===== src/rtl/mem_arbiter_pkg.sv =====
// mem_arbiter_pkg
// Shared definitions for the instruction/data cache memory arbiter:
// FSM state encoding, owner identifiers and default widths.
package mem_arbiter_pkg;

    localparam int DEF_ADDR_W = 32;
    localparam int DEF_LINE_W = 256;

    typedef enum logic [1:0] {
        ARB_IDLE = 2'd0,
        ARB_BUSY = 2'd1,
        ARB_RESP = 2'd2
    } arb_state_t;

    localparam logic OWNER_IC = 1'b0;
    localparam logic OWNER_DC = 1'b1;

endpackage


===== src/rtl/mem_arbiter_pick.sv =====
// mem_arbiter_pick
// Combinational winner select between the icache and dcache requests.
// Build option: MEM_ARBITER_RR_EN selects round-robin tie breaking using
// the pointer input; without it the dcache wins every tie and there is no
// pointer input at all.
// Ports:
//   ptr_i          preferred side on a tie (round-robin build only)
//   ic_enable_i    icache request
//   dc_enable_i    dcache request
//   grant_valid_o  at least one request present
//   grant_dc_o     winner is the dcache (meaningful with grant_valid_o)
module mem_arbiter_pick
    import mem_arbiter_pkg::*;
(
`ifdef MEM_ARBITER_RR_EN
    input  logic ptr_i,
`endif
    input  logic ic_enable_i,
    input  logic dc_enable_i,
    output logic grant_valid_o,
    output logic grant_dc_o
);

    always_comb begin
        grant_valid_o = ic_enable_i | dc_enable_i;
`ifdef MEM_ARBITER_RR_EN
        // A lone requester wins; on a tie the pointer's side wins.
        grant_dc_o = dc_enable_i & (~ic_enable_i | (ptr_i == OWNER_DC));
`else
        // Fixed priority: any dcache request beats the icache.
        grant_dc_o = dc_enable_i;
`endif
    end

endmodule


===== src/rtl/mem_arbiter.sv =====
// mem_arbiter
// Shares one line-wide memory port between the icache and dcache. The
// winning request is latched in IDLE, driven to memory while BUSY, and a
// one-cycle acknowledge (with held read data) is returned to the winner in
// RESP. Build option MEM_ARBITER_RR_EN enables round-robin tie breaking;
// the default build gives the dcache fixed priority.
// Ports:
//   clk_i, rst_i                 clock (rising edge), async active-low reset
//   ic_/dc_enable_i              level request, held until ack
//   ic_/dc_write_i               request is a line write
//   ic_/dc_addr_i, ic_/dc_data_i request address / write line
//   ic_/dc_data_o                last read line, held
//   ic_/dc_ack_o                 one-cycle completion pulse to the owner
//   mem_enable_o .. mem_data_o   memory request, driven from the latches
//   mem_data_i, mem_ack_i        memory read line and completion
module mem_arbiter
    import mem_arbiter_pkg::*;
#(
    parameter int ADDR_W = DEF_ADDR_W,
    parameter int LINE_W = DEF_LINE_W
) (
    input  logic              clk_i,
    input  logic              rst_i,
    input  logic              ic_enable_i,
    input  logic              ic_write_i,
    input  logic [ADDR_W-1:0] ic_addr_i,
    input  logic [LINE_W-1:0] ic_data_i,
    output logic [LINE_W-1:0] ic_data_o,
    output logic              ic_ack_o,
    input  logic              dc_enable_i,
    input  logic              dc_write_i,
    input  logic [ADDR_W-1:0] dc_addr_i,
    input  logic [LINE_W-1:0] dc_data_i,
    output logic [LINE_W-1:0] dc_data_o,
    output logic              dc_ack_o,
    output logic              mem_enable_o,
    output logic              mem_write_o,
    output logic [ADDR_W-1:0] mem_addr_o,
    output logic [LINE_W-1:0] mem_data_o,
    input  logic [LINE_W-1:0] mem_data_i,
    input  logic              mem_ack_i
);

    arb_state_t        state, state_nxt;
    logic              owner;
    logic              req_write;
    logic [ADDR_W-1:0] req_addr;
    logic [LINE_W-1:0] req_data;
    logic [LINE_W-1:0] ic_rdata;
    logic [LINE_W-1:0] dc_rdata;
    logic              grant_valid;
    logic              grant_dc;
    logic              grant;
    logic              mem_done;

    assign grant    = (state == ARB_IDLE) && grant_valid;
    assign mem_done = (state == ARB_BUSY) && mem_ack_i;

`ifdef MEM_ARBITER_RR_EN
    logic ptr;

    // Hand the next tie to whoever did not just get served.
    always_ff @(posedge clk_i or negedge rst_i) begin
        if (!rst_i) begin
            ptr <= OWNER_IC;
        end else if (mem_done) begin
            ptr <= ~owner;
        end
    end
`endif

    mem_arbiter_pick u_pick (
`ifdef MEM_ARBITER_RR_EN
        .ptr_i         (ptr),
`endif
        .ic_enable_i   (ic_enable_i),
        .dc_enable_i   (dc_enable_i),
        .grant_valid_o (grant_valid),
        .grant_dc_o    (grant_dc)
    );

    // FSM state register
    always_ff @(posedge clk_i or negedge rst_i) begin
        if (!rst_i) begin
            state <= ARB_IDLE;
        end else begin
            state <= state_nxt;
        end
    end

    // FSM next state
    always_comb begin
        state_nxt = state;
        case (state)
            ARB_IDLE: if (grant_valid) state_nxt = ARB_BUSY;
            ARB_BUSY: if (mem_ack_i)   state_nxt = ARB_RESP;
            ARB_RESP: state_nxt = ARB_IDLE;
            default:  state_nxt = ARB_IDLE;
        endcase
    end

    // FSM outputs: request only while BUSY, ack only to the owner in RESP
    always_comb begin
        mem_enable_o = (state == ARB_BUSY);
        ic_ack_o     = (state == ARB_RESP) && (owner == OWNER_IC);
        dc_ack_o     = (state == ARB_RESP) && (owner == OWNER_DC);
    end

    // Request latches: requester inputs are only looked at on the grant edge
    always_ff @(posedge clk_i or negedge rst_i) begin
        if (!rst_i) begin
            owner     <= OWNER_IC;
            req_write <= 1'b0;
            req_addr  <= '0;
            req_data  <= '0;
        end else if (grant) begin
            owner     <= grant_dc ? OWNER_DC : OWNER_IC;
            req_write <= grant_dc ? dc_write_i : ic_write_i;
            req_addr  <= grant_dc ? dc_addr_i  : ic_addr_i;
            req_data  <= grant_dc ? dc_data_i  : ic_data_i;
        end
    end

    // Read registers: only the owner's line is updated, and only on reads
    always_ff @(posedge clk_i or negedge rst_i) begin
        if (!rst_i) begin
            ic_rdata <= '0;
            dc_rdata <= '0;
        end else if (mem_done && !req_write) begin
            if (owner == OWNER_DC) begin
                dc_rdata <= mem_data_i;
            end else begin
                ic_rdata <= mem_data_i;
            end
        end
    end

    assign mem_write_o = req_write;
    assign mem_addr_o  = req_addr;
    assign mem_data_o  = req_data;
    assign ic_data_o   = ic_rdata;
    assign dc_data_o   = dc_rdata;

endmodule


===== config.mk =====
export PLATFORM = asap7
export DESIGN_NAME = mem_arbiter
export DESIGN_NICKNAME = d
export VERILOG_FILES = /design/src/rtl/mem_arbiter_pkg.sv /design/src/rtl/mem_arbiter_pick.sv /design/src/rtl/mem_arbiter.sv
export SDC_FILE = /design/constraint.sdc
export NUM_CORES = 1
export LEC_CHECK = 0
export ABC_AREA = 1
export BUFFER_PORTS_ARGS = -buffer_cell BUFx2_ASAP7_75t_R
export CORE_AREA = 1 1 55.1 55.3
export CORNER = TC
export DETAILED_ROUTE_END_ITERATION = 8
export DIE_AREA = 0 0 56.1 56.3
export GPL_ROUTABILITY_DRIVEN = 0
export PLACE_DENSITY_LB_ADDON = 0.25
export SYNTH_ARGS = -nofsm -noshare
export SYNTH_HDL_FRONTEND = slang
export SYNTH_HIERARCHICAL = 1
export SYNTH_MINIMUM_KEEP_SIZE = 0
export SYNTH_SLANG_ARGS = --single-unit

===== constraint.sdc =====
# times in ps, capacitances in fF
create_clock -name clk_i -period 330 [get_ports clk_i]
set_input_delay 49.5 -clock clk_i [delete_from_list [all_inputs] [get_ports clk_i]]
set_output_delay 49.5 -clock clk_i [all_outputs]
set_load 2 [all_outputs]

# After elaboration in Yosys (flattened, before gate mapping)
# Index checks and enable logic that the tools add are counted.
[totals]
word_cells = 30
ff_bits = 804
in_bits = 839
[op_classes]
mux = 7
eq_ne = 4
reduce_logical = 10
bitwise = 2
[op_table]
columns = ["op", "count"]
rows = [
  ["256-bit 2-to-1 mux", 1],
  ["32-bit 2-to-1 mux", 1],
  ["2-bit AND reduction", 3],
  ["1-bit logical AND", 5],
  ["2-bit 2-to-1 mux", 2],
  ["2-bit case mux with 2 select lines", 1],
  ["2-bit by 1-bit equality test with 1-bit output (second input constant)", 1],
  ["2-bit equality test (second input constant)", 1],
  ["2-bit logical NOT", 1],
  ["1-bit 2-to-1 mux", 2],
  ["2-bit by 1-bit inequality test with 1-bit output (second input constant)", 1],
  ["2-bit inequality test (second input constant)", 1],
  ["1-bit logical NOT", 1],
  ["1-bit inverter", 1],
  ["1-bit bitwise OR", 1],
]

# Logic depth before layout (Yosys ltp)
# Gate-level depths: netlist of run 1.
[depth]
ltp_word = 4
depth_mapped = 8
ltp_nobuf = 5

# By module
# Netlist of run 1, hierarchy kept.
[by_module_without_submodules]
columns = ["module", "cells_each", "area_per_inst_um2", "seq_area_each_um2", "n_inst"]
rows = [
  ["mem_arbiter", 4671, 713.370, 304.780, 1],
  ["mem_arbiter_pick", 4, 0.335, 0.000, 1],
]

# Least setup slack after synthesis of run 1
# No wires, ideal clock.
[synth_path]
path_type = "reg2out"
startpoint = "reg owner"
endpoint = "out dc_ack_o"
t_required_ps = 280.5
arrival_time_ps = 210.6
slack_ps = 69.9
path_stages_with_launch = 6
path_cell_list = "DFFASRHQNx1 -> BUFx3 -> INVx2 -> BUFx2 -> BUFx2 -> AND3x1"
[synth_between]
elab_chain_cells = 1
[synth_lines]
columns = ["item", "line_no", "rtl"]
rows = [
  ["start, declared", "mem_arbiter.sv:45", "logic owner;"],
  ["start signal, assigned", "mem_arbiter.sv:117", "owner <= grant_dc ? OWNER_DC : OWNER_IC;"],
  ["1-bit logical AND", "mem_arbiter.sv:106", "dc_ack_o = (state == ARB_RESP) && (owner == OWNER_DC);"],
  ["end, declared", "mem_arbiter.sv:35", "output logic dc_ack_o,"],
]
# No other way between the ends.

# Final worst setup path of run 1
[layout_path]
startpoint = "reg owner"
endpoint = "reg ic_rdata[178], in the netlist ic_data_o[178]"
[layout_between]
elab_chain_cells = 2
[layout_lines]
columns = ["item", "line_no", "rtl"]
rows = [
  ["1-bit inverter (no source line)", "--", ""],
  ["2-bit AND reduction (no source line)", "--", ""],
  ["end signal, assigned", "mem_arbiter.sv:133", "ic_rdata <= mem_data_i;"],
  ["end, declared", "mem_arbiter.sv:49", "logic [LINE_W-1:0] ic_rdata;"],
]
# No other way between the ends.
# A chain may end at the register's enable or synchronous reset.

==> out/qor.yml, run 1 <==
hold_viol_final: 0
die_w_um: 56.1
fin_util_pct: 36.4
endpoint: "ic_data_o[178]"
leakagePower_nw: 773
num-nets-final: 9789
port-buffer-count: 1642
pwr-share-comb_pct: 59.6
layout-drive-gt1-share_pct: 52.5
critPathRequiredTime_ps: 417
dr.pass1.iters: 5
finalPower_mw: 19.9
ff2ff_path_depth: 7
clk_latency_ps: 110
drt_iter0_markers: 1009
r2r_slack_ps: -11
cts_tree: "built"
switching_share_pct: 44.5
max_freq_mhz: 2930
drv_cap: 0
routedLengthm2_um: 10400
dpl.hpwl_um: 24600
synthAdderAreaFrac_pct: 0
layout_min_cycle_time_ps: 341
power_density_nw_per_um2: 18700
startpoint: "owner"
status: "complete, but fails checks"
worst_pin_slew_ps: 317
cp.arrival_ps: 428
hold_path_depth: 4
vdd_drop_max_v: 0.00956
crit_fanout: 55
htreeDepth: 2
grt_pass1_vias: 55180
ios: 1643
cts_sinks: 804
reg2reg_to: "ic_data_o[178]"
diodes: 0
vias: 62982
maxSlewViolCount: 0
fin_skew_ps: 20.6
grt_pass1_wl_um: 40600
clkPwrFrac_pct: 14.4
start_util_pct: 24.5
synth-simple-area-share_pct: 28.9
synth_compound_area_share_pct: 17.8
routed_wl_um: 30400
dr_wl_m3_um: 13600
ys_ff_latch: 804
maxSlewHeadroom_pct: 1.07
synth_comb_area_leader: "simple AND/OR/NAND/NOR gates"
wl_m4_um: 3890
violations: "setup timing"
route.detailed.drc: 0
setup_viol: 12
viasPerCell: 6.57
num_rows: 200
timing.rr.start: "owner"
layout_commonest_cell: "BUFx2"
numCtsBuffers: 50
grt_max_degree: 108
area_growth_pct: 48.9
grt_overflow: 0
synth_cell_types: 20
clk_pin_slew_ps: 18
track_usage_pct: 11.0
syn_area_um2: 714
hold_class: "in2reg"
crit_type: "reg2reg"
final_cell_mix: "BUFx2, INVx1, DFFASRHQNx1, TIEHIx1, AOI21x1"
p_seq_share_pct: 26.0
clock_path_buffers: 3
worst_slack_ps: -11.2
end_kind: "register"
ant_nets: 0
synth.avg_cell_area_um2: 0.153
die_y_um: 56.3
wl_per_cell_um: 3.17
rsz0062_at_grt: "true"
final_cells: 9591
core_area_um2: 2920
synth_cells: 4675
dieArea_um2: 3160
placed_cells: 7600
worst_setup_path_start_kind: "register"
cts_root_buf: "BUFx16f"
synthXorXnorAreaFrac_pct: 0
yosysWarnings: 33
p_int_mw: 11.0
seq_area_frac_synth_pct: 42.7
p_switching_mw: 8.85
period_share_pct: 103
n_fill_cell: 14243
==> area by class of cell <==
cell class | count | area [µm²] | area share (%)
Timing Repair Buffer | 3776 | 298 | 28.1
Sequential cell | 804 | 305 | 28.7
Tie cell | 804 | 35.2 | 3.31
Clock buffer | 75 | 25.1 | 2.36
Clock inverter | 16 | 2.10 | 0.198
Tap cell | 602 | 17.6 | 1.65
Inverter | 809 | 35.6 | 3.35
Multi-Input combinational cell | 2705 | 344 | 32.4
==> power groups by stage <==
stage | Combinational, mW | Sequential [mW] | Clock (mW)
floorplan | 7.25 | 5.20 | 0
CTS | 11.5 | 5.17 | 2.90
global route | 12.4 | 5.23 | 2.98
global placement | 10.5 | 5.24 | 0
finish | 11.9 | 5.17 | 2.87
detailed placement | 10.5 | 5.25 | 0
==> sequential cells by signal, indices dropped and copies added, names as in the netlist <==
name	cells
mem_addr_o	32
state	2
dc_data_o	256
owner	1
ic_data_o	256
mem_data_o	256
mem_write_o	1
==> cells by family after synthesis <==
group / Yosys count
other: 1
flip-flops: 804
buffers and inverters: 1165
AO/OA/AOI/OAI: 1092
AND/OR/NAND/NOR: 1613
==> metrics by stage <==
| stage | hold slack [ps] | setup slack [ps] | area, µm² | TNS (ps) |
|---|---|---|---|---|
| after global placement | 53.5 | -16.9 | 878 | -1229 |
| after detailed placement | 53.2 | -16.1 | 878 | -1123 |
| after floorplan | 28.3 | 69.9 | 749 | 0 |
| final | 5.87 | -11.2 | 1060 | -40.8 |
| after CTS | -41.1 | 0.277 | 1020 | 0 |
| after global routing | -0.0683 | -15.9 | 1060 | -710 |
==> layer usage <==
layer	track usage, %	part of all wire, %	up-vias
M7	0	0.0033	-
M6	0.0231	0.020	18
M5	5.70	8.3	22
M4	5.90	13	1143
M3	20.2	45	4354
M2	22.9	34	35262
M1	-	-	22183
==> how the worst min path moves through the flow <==
stage	to	from	slack, ps
finish	ic_data_o[249]	mem_data_i[249]	6
detailed placement	mem_data_o[34]	rst_i	53
floorplan	dc_data_o[0]	rst_i	28
global route	dc_data_o[250]	mem_data_i[250]	-0.07
global placement	mem_data_o[34]	rst_i	54
CTS	ic_data_o[183]	mem_data_i[183]	-41
==> what timing repair did <==
action	CTS	global route
endpoints found under the setup margin	256	423
endpoints found under the hold margin	862	271
gates resized for setup	9	184
gates cloned	0	14
pin swaps	1	30
hold buffers	1542	333
setup buffers	11	17
==> synth_stat cells <==
| library cell | count | area share, % |
|---|---|---|
| NAND2x1 | 35 | 0.43 |
| TIEHIx1 | 1 | 0.0061 |
| AOI21x1 | 578 | 9.4 |
| DFFASRHQNx1 | 804 | 43 |
| BUFx6f | 30 | 0.61 |
| OA21x2 | 1 | 0.014 |
| BUFx2 | 230 | 2.3 |
| INVx1 | 805 | 4.9 |
| NOR2x1 | 291 | 3.6 |
| NOR2x2 | 1 | 0.020 |
| OAI21x1 | 512 | 8.4 |
| BUFx4f | 24 | 0.39 |
| BUFx3 | 19 | 0.23 |
| NAND2x2 | 482 | 9.8 |
| NAND3x1 | 512 | 12 |
| AO21x1 | 1 | 0.012 |
| AND3x1 | 3 | 0.037 |
| BUFx12f | 53 | 1.9 |
| AND2x2 | 289 | 3.5 |
| INVx2 | 4 | 0.033 |
==> worst max-delay path: stages (launching register included) <==
cell and delay, ps:
DFFASRHQNx1 61, BUFx6f 27, BUFx3 26, BUFx6f 31
BUFx24 42, NAND3x1 41, BUFx2 29, NAND2x2 8
No activity file was read; power rests on OpenSTA's default activity.
==> run 2, diff against run 1 <==
- PLACE_DENSITY: unset -> 0.47
- PLACE_DENSITY_LB_ADDON: 0.25 -> unset
==> run 2 against run 1 <==
Against the previous run: the run still ends with setup timing unresolved; flip-flop and latch count did not move; register-to-register slack improved by 11 ps; maximum frequency rose by 3.4%; clock power rose by 3%; combinational power fell by 6%; cell area fell by 1.8%; worst hold slack improved by 1.7 ps; utilization fell by 0.66 points; sequential power barely moved; largest power group unchanged.
==> out/qor.yml, run 2 (synthesis results as in run 1) <==
status: "complete, but fails checks"
violations: "setup timing"
setup_viol: 1
grt_max_degree: 120
vias: 62261
num_rows: 200
cts_sinks: 804
path_delay_family: "buffers and inverters"
numCtsBuffers: 51
wl_per_cell_um: 3.18
leakagePower_nw: 739
crit_slowest_cell: "DFFASRHQNx1"
route.detailed.drc: 0
num-nets-final: 9733
clk_pin_slew_ps: 19
htreeDepth: 2
track_usage_pct: 11.1
end_kind: "register"
max_freq_mhz: 3030
routed_wl_um: 30300
dr.pass1.iters: 5
hold_viol_final: 0
port-buffer-count: 1642
grt_pass1_wl_um: 40800
ff2ff_path_depth: 8
path_buf_inv: 4
hold_path_depth: 5
crit_chain: "BUFx3, NAND2x1, NOR2x2, BUFx3, BUFx6f, BUFx24, NAND3x1, NAND2x2"
n_fill_cell: 14323
preCtsSetupSlack_ps: -28.9
worst_pin_slew_ps: 241
crit_top_cell: "BUFx3"
fin_util_pct: 35.8
die_w_um: 56.1
clk_latency_ps: 108
worst_slack_ps: -0.0612
dpl.hpwl_um: 24900
die_y_um: 56.3
area_growth_pct: 46.2
layout_commonest_cell: "BUFx2"
regArea_um2: 305
layout_min_cycle_time_ps: 330
final_cells: 9537
slowest_delay_ps: 75
tns_ps: -0.0612
cp.arrival_ps: 423
fin_skew_ps: 18.0
ant_nets: 0
drv_cap: 0
power_density_nw_per_um2: 18500
final_cell_mix: "BUFx2, INVx1, DFFASRHQNx1, TIEHIx1, AOI21x1"
dieArea_um2: 3160
vdd_drop_max_v: 0.00940
crit_fanout: 44
grt_pass1_vias: 54713
multiInputGateArea_um2: 335
worst_setup_path_start_kind: "register"
critPathRequiredTime_ps: 423
core_area_um2: 2920
path_depth: 8
maxSlewViolCount: 0
maxSlewHeadroom_pct: 24.5
layout-drive-gt1-share_pct: 51.5
hold_class: "in2reg"
placed_cells: 7570
start_util_pct: 24.5
ios: 1643
drt_iter0_markers: 910
period_share_pct: 100
grt_overflow: 0
clock_path_buffers: 3
cts_root_buf: "BUFx16f"
crit_type: "reg2reg"
cts_tree: "built"
viasPerCell: 6.53
diodes: 0
rsz0062_at_grt: "true"
run 2: cell types whose count changed in the layout (fill, tap and decap cells not counted), moves of 3 or more:
cell / before / now
BUFx12f: 27 / 5
BUFx16f: 15 / 6
BUFx2: 3496 / 3503
BUFx3: 109 / 91
BUFx4f: 9 / 3
BUFx8: 17 / 14
INVx4: 5 / 2
INVx8: 3 / 0
NAND3x1: 438 / 504
NAND3x2: 74 / 8
run 2: final cells by class:
| cell class | count | area share (%) |
|---|---|---|
| Tap cell | 602 | 1.68 |
| Inverter | 809 | 3.41 |
| Sequential cell | 804 | 29.2 |
| Multi-Input combinational cell | 2705 | 32.1 |
| Clock buffer | 78 | 2.46 |
| Tie cell | 804 | 3.37 |
| Clock inverter | 16 | 0.341 |
| Timing Repair Buffer | 3719 | 27.4 |
run 2: worst register-to-register path, stage by stage (launching register included):
cell and delay [ps]:
DFFASRHQNx1 75, BUFx3 29, NAND2x1 22, NOR2x2 17, BUFx3 25, BUFx6f 27, BUFx24 32, NAND3x1 83
NAND2x2 12
run 2: path summary, 6_finish.rpt:
path	slack [ps]	from	endpoint
max	-0.06	state[1]	dc_data_o[182]
min	8	dc_data_i[171]	mem_data_o[171]
max reg2reg	-0.06	state[1]	dc_data_o[182]
min reg2reg	67	ic_data_o[245]	ic_data_o[245]
max in group asynchronous	175	rst_i	dc_data_o[98]
min in group asynchronous	20	rst_i	mem_write_o
run 2: per-stage QoR:
step	power, mW	cell area, µm²	hold slack [ps]
after detailed placement	15.8	875	67.0
final	19.3	1040	7.60
after global placement	15.7	875	66.6
after floorplan	12.4	749	28.3
after CTS	19.4	1020	-39.4
after global routing	20.1	1040	-0.127
run 2: power by group:
part / switching [mW] / internal [mW]
Clock: 1.20 / 1.75
Combinational: 7.08 / 4.12
Sequential: 0.378 / 4.79
Total: 8.66 / 10.7
run 2: timing repair:
item / 4_1_cts / 5_1_grt
gates cloned: 0 / 0
endpoints found under the hold margin: 932 / 274
endpoints found under the setup margin: 576 / 201
gates resized for setup: 27 / 14
setup buffers: 13 / 2
hold buffers: 1536 / 321
pin swaps: 3 / 12
run 2: per-layer routing:
metal | vias to the layer above | wire [µm] | GRT usage (%)
M2 | 34879 | 10400 | 22.9
M3 | 4073 | 13600 | 20.5
M5 | 34 | 2480 | 5.40
M7 | - | 1 | 0
M6 | 16 | 69 | 0.216
M4 | 1127 | 3840 | 6.03
M1 | 22132 | - | -
==> run 3, diff against run 2 <==
- PLACE_DENSITY: 0.47 -> 0.49
- clock period: 330 -> 300 ps (I/O delays scaled with it)
==> run 3 against run 2 <==
Against the previous run: sequential power increased by 10%; global-route usage increased by 0.18 points; the run ends with slew limit, setup timing unresolved; count of clock-buffer cells in the layout decreased by 5; first-iteration DRC count increased by 4.2%.
==> out/qor.yml, run 3 (synthesis results as in run 1) <==
ant_nets: 0
critPathRequiredTime_ps: 376
fin_util_pct: 36.7
diodes: 0
finalPower_mw: 21.9
die_w_um: 56.1
setup_viol: 513
final_cell_mix: "BUFx2, DFFASRHQNx1, TIEHIx1, INVx1, AOI21x1"
routedLengthm2_um: 10400
start_util_pct: 24.5
dpl.hpwl_um: 25200
max_freq_mhz: 3050
numCtsBuffers: 51
clk_latency_ps: 115
crit_slowest_cell: "DFFASRHQNx1"
htreeDepth: 2
layout_commonest_cell: "BUFx2"
p_int_mw: 12.2
track_usage_pct: 11.3
grt_overflow: 0
crit_chain: "BUFx12, CKINVDCx16, BUFx5, BUFx12f, BUFx6f, NAND3x1, NAND2x2"
fin_area_um2: 1070
cts_tree: "built"
r2r_slack_ps: -28
grt_pass1_vias: 55362
num_rows: 200
grt_max_degree: 103
vias: 63844
n_fill_cell: 14211
status: "complete, but fails checks"
dieArea_um2: 3160
p_switching_mw: 9.70
p_seq_share_pct: 26.0
drt_iter0_markers: 948
layout_min_cycle_time_ps: 328
dr_wl_m3_um: 14000
crit_type: "reg2reg"
clk_pin_slew_ps: 20
viasPerCell: 6.55
num-nets-final: 9950
dr.pass1.iters: 6
hold_class: "in2reg"
route.detailed.drc: 0
area_growth_pct: 49.9
power_density_nw_per_um2: 20400
clkPwrFrac_pct: 14.8
port-buffer-count: 1642
crit_fanout: 15
ios: 1643
worst_slack_ps: -27.5
grt_pass1_wl_um: 41400
rsz0062_at_grt: "true"
switching_share_pct: 44.3
routed_wl_um: 31100
period_share_pct: 109
cts_sinks: 804
core_area_um2: 2920
wl_per_cell_um: 3.19
worst_setup_path_start_kind: "register"
fin_skew_ps: 24.4
hold_viol_final: 0
die_y_um: 56.3
maxSlewHeadroom_pct: -7.73
clock_path_buffers: 3
leakagePower_nw: 775
slowest_delay_ps: 66
cp.arrival_ps: 404
drv_cap: 0
pwr-share-comb_pct: 59.2
layout-drive-gt1-share_pct: 52.9
post_dp_cell_area_um2: 881
wl_m4_um: 4100
worst_pin_slew_ps: 345
preCtsSetupSlack_ps: -17.0
maxSlewViolCount: 35
cts_root_buf: "BUFx16f"
end_kind: "register"
violations: "slew limit, setup timing"
vdd_drop_max_v: 0.0106
[run 3: layer usage]
metal / GRT usage (%) / vias up / share of wire [%]
M1: - / 22553 / -
M2: 23.0 / 35578 / 34
M3: 21.1 / 4526 / 45
M4: 6.25 / 1155 / 13
M5: 5.46 / 18 / 8.2
M6: 0.104 / 14 / 0.10
M7: 0 / - / 0.0032
[run 3: repair_timing]
action | 4_1_cts | 5_1_grt
hold endpoints to repair | 974 | 306
hold buffers | 1547 | 438
gates resized for setup | 61 | 103
endpoints found under the setup margin | 435 | 673
cloned | 8 | 13
setup buffers | 11 | 19
pin swaps | 0 | 15
[run 3: cell type report]
type	instances	area (µm²)	area share (%)
Clock buffer	73	25.4	2.37
Clock inverter	17	2.99	0.279
Inverter	809	36.0	3.37
Multi-Input combinational cell	2705	337	31.5
Sequential cell	804	305	28.5
Tap cell	602	17.6	1.64
Tie cell	804	35.2	3.29
Timing Repair Buffer	3935	311	29.1
Timing Repair inverter	1	0.146	0.0136
[run 3: power by group through the flow]
stage               registers, mW  clock network [mW]  logic [mW]
floorplan                    5.72                   0        7.97
global placement             5.76                   0        11.6
detailed placement           5.76                   0        11.6
CTS                          5.69                3.26        12.6
global route                 5.75                3.36        13.6
finish                       5.69                3.23        12.9
[run 3: stage by stage]
| step | TNS [ps] | instances | hold WS [ps] |
|---|---|---|---|
| after floorplan | 0 | 5478 | 23.8 |
| final | -5053 | 9750 | 5.70 |
| after global routing | -11272 | 9750 | 0.0743 |
| after global placement | -235 | 7624 | 49.3 |
| after CTS | -12825 | 9280 | -47.1 |
| after detailed placement | -387 | 7624 | 48.5 |
[run 3: final timing paths]
kind / startpoint / endpoint / depth (start not counted)
hold / removal: dc_addr_i[25] / mem_addr_o[25] / 4
setup / recovery: owner / dc_data_o[254] / 7
hold reg to reg: dc_data_o[158] / dc_data_o[158] / 3
min in group asynchronous: rst_i / mem_data_o[252] / 5
max in group asynchronous: rst_i / dc_data_o[72] / 7
setup reg to reg: owner / dc_data_o[254] / 7
[run 3: critical path: cells and delay by family (launching register included)]
kind / cells / cell delay, ps
DFF: 1 / 66
buffers and inverters: 5 / 152
and+or+nand+nor: 2 / 34
